===== src/rtl/mixer_tdm_core.sv =====
// mixer_tdm_core: stereo mixer that shares one Q-format multiplier across all
// mono inputs (per-channel gain, mute and clamped pan, then master gain).
module mixer_tdm_core #(
  parameter int unsigned AUDIO_WIDTH_P    = 24,
  parameter int unsigned NR_OF_CHANNELS_P = 8,
  parameter int unsigned Q_BITS_P         = 16
) (
  input  logic                                      clk,
  input  logic                                      rst_n,
  input  logic [NR_OF_CHANNELS_P*AUDIO_WIDTH_P-1:0] channel_data,
  input  logic                                      channel_valid,
  output logic                                      channel_ready,
  output logic [AUDIO_WIDTH_P-1:0]                  out_left,
  output logic [AUDIO_WIDTH_P-1:0]                  out_right,
  output logic                                      out_valid,
  input  logic [NR_OF_CHANNELS_P*AUDIO_WIDTH_P-1:0] cr_mix_channel_gain,
  input  logic [NR_OF_CHANNELS_P*AUDIO_WIDTH_P-1:0] cr_mix_channel_pan,
  input  logic [NR_OF_CHANNELS_P-1:0]               cr_mix_channel_mute,
  input  logic [AUDIO_WIDTH_P-1:0]                  cr_mix_output_gain,
  input  logic                                      cmd_mix_clr_clip,
  output logic [1:0]                                sr_mix_out_clip,
  output logic [NR_OF_CHANNELS_P-1:0]               sr_mix_channel_clip
);

  localparam int unsigned W  = AUDIO_WIDTH_P;
  localparam int unsigned N  = NR_OF_CHANNELS_P;
  localparam int unsigned Q  = Q_BITS_P;
  localparam int unsigned IW = (N > 1) ? $clog2(N) : 1;
  localparam int unsigned AW = W + $clog2(N) + 1;
  localparam int unsigned PW = 2 * W;

  localparam logic [W-1:0] SAT_MAX = {1'b0, {(W-1){1'b1}}};
  localparam logic [W-1:0] SAT_MIN = {1'b1, {(W-1){1'b0}}};
  localparam logic [W-1:0] Q_ONE   = W'(1) << Q;

  typedef enum logic [2:0] {
    IDLE     = 3'd0,
    CH_GAIN  = 3'd1,
    CH_PAN   = 3'd2,
    MASTER_L = 3'd3,
    MASTER_R = 3'd4
  } state_t;

  // Q multiply with floor shift; returns {ovf, saturated W-bit result}
  function automatic logic [W:0] q_mul(input logic signed [W-1:0] a,
                                       input logic signed [W-1:0] b);
    logic signed [PW-1:0] prod;
    logic signed [PW-1:0] shf;
    logic                 ovf;
    logic [W-1:0]         res;
    prod = PW'(a) * PW'(b);
    shf  = prod >>> Q;
    ovf  = !((&shf[PW-1:W-1]) || (~|shf[PW-1:W-1]));
    if (!ovf)           res = shf[W-1:0];
    else if (shf[PW-1]) res = SAT_MIN;
    else                res = SAT_MAX;
    return {ovf, res};
  endfunction

  // Saturate a wide accumulator down to W bits; returns {ovf, result}
  function automatic logic [W:0] acc_sat(input logic signed [AW-1:0] a);
    logic         ovf;
    logic [W-1:0] res;
    ovf = !((&a[AW-1:W-1]) || (~|a[AW-1:W-1]));
    if (!ovf)         res = a[W-1:0];
    else if (a[AW-1]) res = SAT_MIN;
    else              res = SAT_MAX;
    return {ovf, res};
  endfunction

  state_t                state_q;
  state_t                state_d;
  logic                  ready_d;
  logic                  hs_c;
  logic                  last_c;

  logic signed [W-1:0]   data_s [N];
  logic signed [W-1:0]   gain_s [N];
  logic signed [W-1:0]   pan_s  [N];
  logic [N-1:0]          mute_s;
  logic signed [W-1:0]   out_gain_s;

  logic [IW-1:0]         idx_q;
  logic signed [W-1:0]   g_q;
  logic signed [AW-1:0]  acc_l_q;
  logic signed [AW-1:0]  acc_r_q;

  logic signed [W-1:0]   mul_a_c;
  logic signed [W-1:0]   mul_b_c;
  logic signed [W-1:0]   mul_res_c;
  logic                  mul_ovf_c;
  logic signed [W-1:0]   pan_c;
  logic signed [AW-1:0]  acc_sel_c;
  logic signed [W-1:0]   acc_sat_c;
  logic                  acc_ovf_c;
  logic signed [W:0]     r_c;
  logic [N-1:0]          ch_set_c;
  logic [1:0]            out_set_c;

  assign hs_c   = (state_q == IDLE) && channel_valid && channel_ready;
  assign last_c = (idx_q == IW'(N - 1));

  // State register
  always_ff @(posedge clk) begin
    if (!rst_n) state_q <= IDLE;
    else        state_q <= state_d;
  end

  // Next-state and ready decode
  always_comb begin
    state_d = state_q;
    ready_d = 1'b0;
    case (state_q)
      IDLE: begin
        ready_d = 1'b1;
        if (channel_valid && channel_ready) begin
          state_d = CH_GAIN;
          ready_d = 1'b0;
        end
      end
      CH_GAIN:  state_d = CH_PAN;
      CH_PAN:   state_d = last_c ? MASTER_L : CH_GAIN;
      MASTER_L: state_d = MASTER_R;
      MASTER_R: begin
        state_d = IDLE;
        ready_d = 1'b1;
      end
      default:  state_d = IDLE;
    endcase
  end

  // Shared multiplier operand mux, pan clamp and accumulator saturation
  always_comb begin
    mul_a_c   = '0;
    mul_b_c   = '0;
    pan_c     = pan_s[idx_q];
    acc_sel_c = (state_q == MASTER_R) ? acc_r_q : acc_l_q;
    {acc_ovf_c, acc_sat_c} = acc_sat(acc_sel_c);
    if (pan_s[idx_q][W-1])        pan_c = '0;
    else if (pan_s[idx_q] > Q_ONE) pan_c = Q_ONE;
    case (state_q)
      CH_GAIN: begin
        mul_a_c = data_s[idx_q];
        mul_b_c = gain_s[idx_q];
      end
      CH_PAN: begin
        mul_a_c = g_q;
        mul_b_c = pan_c;
      end
      MASTER_L, MASTER_R: begin
        mul_a_c = acc_sat_c;
        mul_b_c = out_gain_s;
      end
      default: ;
    endcase
    {mul_ovf_c, mul_res_c} = q_mul(mul_a_c, mul_b_c);
    r_c = (W+1)'(g_q) - (W+1)'(mul_res_c);
  end

  // Clip-flag set requests for this cycle
  always_comb begin
    ch_set_c  = '0;
    out_set_c = '0;
    if ((state_q == CH_GAIN) && mul_ovf_c && !mute_s[idx_q]) ch_set_c[idx_q] = 1'b1;
    if (state_q == MASTER_L) out_set_c[0] = acc_ovf_c | mul_ovf_c;
    if (state_q == MASTER_R) out_set_c[1] = acc_ovf_c | mul_ovf_c;
  end

  // Frame snapshot of samples and configuration at the handshake
  always_ff @(posedge clk) begin
    if (hs_c) begin
      for (int i = 0; i < N; i++) begin
        data_s[i] <= channel_data[i*W +: W];
        gain_s[i] <= cr_mix_channel_gain[i*W +: W];
        pan_s[i]  <= cr_mix_channel_pan[i*W +: W];
      end
      mute_s     <= cr_mix_channel_mute;
      out_gain_s <= cr_mix_output_gain;
    end
  end

  // Per-channel datapath, accumulation and output registers
  always_ff @(posedge clk) begin
    if (!rst_n) begin
      idx_q         <= '0;
      g_q           <= '0;
      acc_l_q       <= '0;
      acc_r_q       <= '0;
      channel_ready <= 1'b0;
      out_left      <= '0;
      out_right     <= '0;
      out_valid     <= 1'b0;
    end else begin
      channel_ready <= ready_d;
      out_valid     <= (state_q == MASTER_R);
      case (state_q)
        IDLE: begin
          if (hs_c) begin
            idx_q   <= '0;
            acc_l_q <= '0;
            acc_r_q <= '0;
          end
        end
        CH_GAIN:  g_q <= mute_s[idx_q] ? '0 : mul_res_c;
        CH_PAN: begin
          acc_l_q <= acc_l_q + AW'(mul_res_c);
          acc_r_q <= acc_r_q + AW'(r_c);
          if (!last_c) idx_q <= idx_q + IW'(1);
        end
        MASTER_L: out_left  <= mul_res_c;
        MASTER_R: out_right <= mul_res_c;
        default: ;
      endcase
    end
  end

  // Sticky clip flags; a set in the same cycle as a clear wins
  always_ff @(posedge clk) begin
    if (!rst_n) begin
      sr_mix_channel_clip <= '0;
      sr_mix_out_clip     <= '0;
    end else begin
      sr_mix_channel_clip <= (sr_mix_channel_clip & ~{N{cmd_mix_clr_clip}}) | ch_set_c;
      sr_mix_out_clip     <= (sr_mix_out_clip & ~{2{cmd_mix_clr_clip}}) | out_set_c;
    end
  end

endmodule


===== config.mk =====
export PLATFORM = asap7
export DESIGN_NAME = mixer_tdm_core
export DESIGN_NICKNAME = d
export VERILOG_FILES = /design/src/rtl/mixer_tdm_core.sv
export SDC_FILE = /design/constraint.sdc
export NUM_CORES = 2
export LEC_CHECK = 0
export ABC_AREA = 1
export CORE_ASPECT_RATIO = 1.2
export CORE_MARGIN = 1
export CORE_UTILIZATION = 59
export CORNER = BC
export DETAILED_ROUTE_END_ITERATION = 16
export DONT_BUFFER_PORTS = 1
export GPL_ROUTABILITY_DRIVEN = 0
export MAX_ROUTING_LAYER = M5
export PLACE_DENSITY = 0.77
export SLEW_MARGIN = 20
export SYNTH_ARGS = -nofsm -noshare
export SYNTH_HDL_FRONTEND = slang
export SYNTH_SLANG_ARGS = --single-unit

===== constraint.sdc =====
# times in ps, capacitances in fF
create_clock -name clk -period 1170 [get_ports clk]
set_clock_uncertainty 5 [all_clocks]
set_input_delay 58.5 -clock clk [delete_from_list [all_inputs] [get_ports clk]]
set_output_delay 58.5 -clock clk [all_outputs]
set_load 5 [all_outputs]

# Yosys cells after proc, flatten, opt, wreduce, memory -nomap -nowiden
# Memories as Yosys holds them, arrays and structs flattened. A register that Yosys moved wholly into a read port is not among the register bits.
# Cells that the tools add are included.
[totals]
register_bits = 178
mem_bits_rw = 576
in_bits = 612
output_inout_bits = 60
wordCells = 97
memories = 3
[classes]
n_addsub = 4
multipliers = 1
n_lt_le_gt_ge = 3
eq_ne = 8
muxes = 36
n_bitwise = 7
n_reduce_logical = 22
[mem_list]
columns = ["name", "depth", "word_bits", "rd", "rd_ports_with_merged_regs", "write_ports", "line_no", "text"]
rows = [
  ["data_s", 8, 24, 1, 1, 8, "77", "logic signed [W-1:0] data_s [N];"],
  ["gain_s", 8, 24, 1, 1, 8, "78", "logic signed [W-1:0] gain_s [N];"],
  ["pan_s", 8, 24, 1, 1, 8, "79", "logic signed [W-1:0] pan_s [N];"],
]
[op_table]
columns = ["operator", "n"]
rows = [
  ["$pmux W24 S3", 2],
  ["$mux W24", 5],
  ["$pmux W28 S2", 2],
  ["$mux W28", 2],
  ["$mul A24 B24 Y48", 1],
  ["$mux W23", 2],
  ["$add A28 B24 Y28", 1],
  ["$add A28 B25 Y28", 1],
  ["$mux W3", 9],
  ["$sub A24 B24 Y25", 1],
  ["$gt A24 B17 Y1 const B", 1],
  ["$pmux W3 S4", 1],
  ["$reduce_and A9 Y1", 1],
  ["$reduce_or A9 Y1", 1],
  ["$and A8 B8 Y8", 1],
  ["$mux W8", 1],
  ["$not A8 Y8", 1],
  ["$or A8 B8 Y8", 1],
  ["$mux W1", 7],
  ["$eq A3 B2 Y1 const B", 2],
  ["$eq A3 B3 Y1 const B", 2],
  ["$logic_and A1 B1 Y1", 6],
  ["$pmux W3 S2", 1],
  ["$logic_not A1 Y1", 5],
  ["22 further kinds", 24],
]

# Depth between registers and ports, before layout
[depth]
word_depth = 16
mapped_depth = 68
depth_no_buf = 61

# Worst setup path before layout
# OpenSTA, ideal clock, no wires.
[synth_path]
path_type = "register -> register"
from = "register with a tool-made name"
to = "register acc_r_q[27]"
setup_time_ps = 13.1
t_arrival_ps = 1306.5
required_ps = 1151.9
path_slack_ps = -154.6
stages_incl_launch_ff = 61
path_buffers = 15
period_less_slack_ps = 1324.6
path_cell_list = "DFFHQNx1 BUFx6f BUFx6f BUFx6f BUFx3 BUFx3 BUFx3 BUFx2 BUFx2 BUFx2 BUFx2 BUFx2 BUFx2 BUFx2 AND2x2 OA21x2 AO21x1 OA21x2 [25 not listed] NOR3x1 NAND3x1 NAND2x2 BUFx6f AO21x1 BUFx3 FAx1 AND2x2 NOR2x1 AND2x2 AO21x1 AO21x1 AO21x1 NOR2x1 AOI21x1 AOI21x1 OAI21x1 AOI21x1"
[synth_rtl]
columns = ["element", "line_no", "text"]
rows = [
  ["to (signal assigned)", "207", "acc_r_q <= acc_r_q + AW'(r_c);"],
  ["to (decl)", "86", "logic signed [AW-1:0] acc_r_q;"],
]

==> run_summary.xml <==
<?xml version="1.0" encoding="UTF-8"?>
<metrics>
  <group name="pwr">
    <metric name="cellPowerDensity" unit="mW/mm²">4140</metric>
    <metric name="power_frac_comb" unit="%">46.6</metric>
    <metric name="ir_worst_vdd" unit="mV">2.69</metric>
    <metric name="p_switching" unit="mW">1.66</metric>
    <metric name="pwr-share-clk" unit="%">20.0</metric>
    <metric name="internal_power" unit="mW">2.94</metric>
    <metric name="sequentialPowerShare" unit="%">33.4</metric>
    <metric name="power.static_leakage" unit="nW">804</metric>
    <metric name="power.total" unit="mW">4.60</metric>
    <metric name="netSwitchingFraction" unit="%">36.1</metric>
  </group>
  <group name="placement">
    <metric name="hpwl_after_detailed_placement" unit="µm">20100</metric>
    <metric name="place_inst" unit="">8450</metric>
    <metric name="port-buffer-count" unit="">0</metric>
  </group>
  <group name="global_routing">
    <metric name="global_route_wire_length_before_repair" unit="µm">44500</metric>
    <metric name="grt.total_usage" unit="%">27.3</metric>
    <metric name="grt_pass1_vias" unit="">75100</metric>
    <metric name="grt-ovfl-total" unit="">0</metric>
    <metric name="grt_start_max_net_pins" unit="">136</metric>
  </group>
  <group name="critical_path">
    <metric name="cp_max_fo" unit="">39</metric>
    <metric name="cp.required" unit="ps">1228</metric>
    <metric name="worst_path_most_repeated_cell" unit="">FAx1_ASAP7_75t_R</metric>
    <metric name="path_class" unit="">reg2reg</metric>
    <metric name="worst_path_slowest_cell" unit="">DFFHQNx3_ASAP7_75t_R</metric>
    <metric name="crit_path_end_kind" unit="">flop</metric>
    <metric name="worstRegToRegCells" unit="">53</metric>
    <metric name="end_of_the_worst_register_to_register_path" unit="">acc_r_q[10]</metric>
    <metric name="critical_path.startpoint_type" unit="">flop</metric>
    <metric name="critical-path-max-stage-delay" unit="ps">60</metric>
    <metric name="crit_arrival" unit="ps">1278</metric>
    <metric name="setup.reg_to_reg.worst_slack" unit="ps">-50</metric>
  </group>
  <group name="min_path">
    <metric name="worstHoldPathCells" unit="">3</metric>
    <metric name="worst_hold_startpoint" unit="">channel_data[157]</metric>
    <metric name="min_path_type" unit="">in2reg</metric>
    <metric name="hold_end" unit="">data_s[6][13]</metric>
  </group>
  <group name="drt">
    <metric name="route.layer.m2.wl" unit="µm">8040</metric>
    <metric name="first_pass_iters" unit="">5</metric>
    <metric name="drt-wirelength-per-cell" unit="µm">3.14</metric>
    <metric name="initialDrtViolationCount" unit="">2826</metric>
    <metric name="detail_route.vias_per_cell" unit="">8.24</metric>
    <metric name="wirelength" unit="µm">32600</metric>
    <metric name="drc" unit="">0</metric>
    <metric name="total_m3_wirelength_after_detailed_routing" unit="µm">16000</metric>
    <metric name="drtAntennaViolNets" unit="">0</metric>
    <metric name="m4RoutedLength" unit="µm">5770</metric>
    <metric name="via_count" unit="">85600</metric>
  </group>
  <group name="status">
    <metric name="failing_checks" unit="">negative hold slack, max-slew violations, negative setup slack</metric>
    <metric name="outcome" unit="">complete, but fails checks</metric>
  </group>
  <group name="clocking">
    <metric name="cts-root-buf" unit="">BUFx16f_ASAP7_75t_R</metric>
    <metric name="tritoncts" unit="">built</metric>
    <metric name="clkSinkCount" unit="">757</metric>
    <metric name="worst_setup_hold_path_clk_slew" unit="ps">38</metric>
    <metric name="cts_max_level" unit="">2</metric>
    <metric name="clock_path_buffers" unit="">3</metric>
    <metric name="cts-buffers-inserted" unit="">39</metric>
    <metric name="worstSkewPairLatency" unit="ps">83</metric>
  </group>
  <group name="cells_and_area">
    <metric name="finalNonFillerCells" unit="">10400</metric>
    <metric name="drive_above_1_share" unit="%">39.8</metric>
    <metric name="layout.core_utilization" unit="%">73.0</metric>
    <metric name="antenna_cells_inserted" unit="">0</metric>
    <metric name="area_growth" unit="%">22.8</metric>
    <metric name="design.final.nets" unit="">11000</metric>
    <metric name="filler_cell_count" unit="">5403</metric>
  </group>
  <group name="synthesis">
    <metric name="synth_fp_nets" unit="">8941</metric>
    <metric name="synth_seq_area_share" unit="%">24.4</metric>
    <metric name="synth_area_leaders" unit="">DFFHQNx1_ASAP7_75t_R 24%, NOR2x1_ASAP7_75t_R 12%, AO21x1_ASAP7_75t_R 12%</metric>
    <metric name="yosysTopAreaCell" unit="">DFFHQNx1_ASAP7_75t_R</metric>
    <metric name="synth_most_common_cell" unit="">NOR2x1_ASAP7_75t_R</metric>
    <metric name="yosysWarningCount" unit="">1</metric>
    <metric name="post_synth.cell_area_avg" unit="µm²">0.115</metric>
    <metric name="async_reset_ff_share" unit="%">0</metric>
    <metric name="yosys_register_bits" unit="">757</metric>
    <metric name="synth_top_cell_area_share" unit="%">24.4</metric>
    <metric name="ys_dominant_reg_cell" unit="">DFFHQNx1_ASAP7_75t_R</metric>
    <metric name="synthesis.instances" unit="">7865</metric>
    <metric name="synth.top_cells.by_count" unit="">1240 x NOR2x1_ASAP7_75t_R, 1226 x INVx1_ASAP7_75t_R, 1206 x AO21x1_ASAP7_75t_R</metric>
    <metric name="cell_area_after_technology_mapping" unit="µm²">905</metric>
    <metric name="synth_cell_type_count" unit="">43</metric>
  </group>
  <group name="timing">
    <metric name="fin_ws" unit="ps">-50.2</metric>
    <metric name="max_slew_margin" unit="%">-51.6</metric>
    <metric name="worst_hold_slack" unit="ps">-1.41</metric>
    <metric name="drv_slew" unit="">170</metric>
    <metric name="post-route-min-period" unit="ps">1220</metric>
    <metric name="hold_violations" unit="">5</metric>
    <metric name="worst_slew_pin_slew" unit="ps">485</metric>
    <metric name="rsz0062_at_grt" unit="">yes</metric>
    <metric name="setup_viol_count_final" unit="">42</metric>
    <metric name="achievable-frequency" unit="MHz">820</metric>
    <metric name="period_share" unit="%">104</metric>
  </group>
  <group name="flow_run">
    <metric name="count_of_maximum_capacitance_violations" unit="">0</metric>
  </group>
  <group name="die">
    <metric name="io-pin-count" unit="">672</metric>
    <metric name="start_util" unit="%">59.4</metric>
    <metric name="core-area" unit="mm²">0.00152</metric>
    <metric name="rows" unit="">158</metric>
    <metric name="floorplan.die.width" unit="µm">37.7</metric>
    <metric name="die_area" unit="mm²">0.00169</metric>
    <metric name="chipHeight" unit="µm">44.9</metric>
  </group>
</metrics>
## final cells by class
cell class / count / area, µm² / share of cell area, %
Multi-Input combinational cell: 5429 / 600 / 54.0
Sequential cell: 757 / 221 / 19.9
Timing Repair Buffer: 2496 / 202 / 18.2
Inverter: 1239 / 55.0 / 4.95
Clock buffer: 59 / 20.2 / 1.82
Tap cell: 396 / 11.5 / 1.04
Clock inverter: 11 / 2.29 / 0.206
## worst max-delay path: cells and delay by family, from the launching register on
family / cells / cell delay [ps]
DFF: 1 / 60
adders and majority gates: 8 / 310
and+or+nand+nor: 12 / 177
AOI/OAI and AO/OA: 12 / 197
buffers and inverters: 18 / 325
xor gates and xnor gates: 3 / 91
## registers in the layout, summed over array words and instances (netlist names), 28 cells and up, named ones only
name     count
acc_r_q     28
acc_l_q     28
gain_s     192
pan_s      192
data_s     192
## cells by family after synthesis
kind of cell             count (synthesis)  synth area share, %
AND/OR/NAND/NOR                       2308                 22.7
flip-flops                             757                 24.4
XOR/XNOR                               476                 8.44
buffers and inverters                 1679                 9.81
adder cells (fa/ha/maj)                497                 10.9
AO/OA/AOI/OAI                         2148                 23.7
## per-stage QoR
step                      TNS, ps  instance area (µm²)  hold slack, ps  setup WS [ps]
after global placement      -39.5                  946            39.3          -8.06
after floorplan             -37.6                  913            38.1          -9.51
after global routing        -2291                 1110           -4.40          -75.2
after CTS                       0                 1100           -6.85        0.00755
final                       -1187                 1110           -1.41          -50.2
after detailed placement     -274                  946            39.7          -24.7
## power by group through the flow
stage	combinational [mW]	sequential, mW	clock [mW]
floorplan	1.32	1.50	0
global placement	1.61	1.53	0
detailed placement	1.62	1.53	0
CTS	1.92	1.50	0.889
global route	2.17	1.53	0.925
finish	2.14	1.54	0.919
## worst max path at each step
stage / from / endpoint / slack, ps / depth (start not counted)
after floorplan: flop / acc_r_q[27] / -10 / 63
after global placement: flop / acc_r_q[27] / -8 / 56
after detailed placement: flop / acc_r_q[27] / -25 / 56
after CTS: flop / acc_r_q[19] / 0.008 / 54
after global routing: flop / acc_r_q[10] / -75 / 58
final: flop / acc_r_q[10] / -50 / 53
## layer usage
metal,global-route usage [%],vias up,part of all wire [%]
M1,-,28000,-
M2,41.9,43800,25
M3,45.3,11600,49
M4,6.32,2186,18
M5,8.40,0,8.5
M6,-,0,0
M7,-,-,0
## placed cells by master, fill, tap and decap left out, types with 9 or more instances in the layout
cell type / count
OA22x2_ASAP7_75t_R: 11
BUFx6f_ASAP7_75t_R: 110
INVx2_ASAP7_75t_R: 34
AO221x1_ASAP7_75t_R: 13
AOI221x1_ASAP7_75t_R: 9
OR2x2_ASAP7_75t_R: 12
AO32x1_ASAP7_75t_R: 122
MAJx2_ASAP7_75t_R: 33
OR4x1_ASAP7_75t_R: 10
BUFx2_ASAP7_75t_R: 1771
NAND2x1_ASAP7_75t_R: 302
XOR2x2_ASAP7_75t_R: 417
DFFHQNx1_ASAP7_75t_R: 754
BUFx4f_ASAP7_75t_R: 16
AOI21x1_ASAP7_75t_R: 278
AOI22x1_ASAP7_75t_R: 13
BUFx3_ASAP7_75t_R: 597
AND2x2_ASAP7_75t_R: 489
XNOR2x2_ASAP7_75t_R: 56
NOR2x1_ASAP7_75t_R: 1217
NOR2x2_ASAP7_75t_R: 33
AO21x1_ASAP7_75t_R: 1189
OAI21x1_ASAP7_75t_R: 220
OA21x2_ASAP7_75t_R: 237
AND2x4_ASAP7_75t_R: 25
NAND3x1_ASAP7_75t_R: 25
AND4x1_ASAP7_75t_R: 9
BUFx24_ASAP7_75t_R: 39
NAND2x2_ASAP7_75t_R: 18
AO21x2_ASAP7_75t_R: 17
AO22x1_ASAP7_75t_R: 28
AND3x1_ASAP7_75t_R: 150
INVx1_ASAP7_75t_R: 1198
OA211x2_ASAP7_75t_R: 9
FAx1_ASAP7_75t_R: 464
## repair_timing
item                       4_1_cts  5_1_grt
setup buffers                   19       78
setup endpoints to repair       22       46
cloned                           2        3
hold buffers                  1709       57
pin swaps                       52      144
hold endpoints to repair       716       57
No activity file was read; power rests on OpenSTA's default activity.
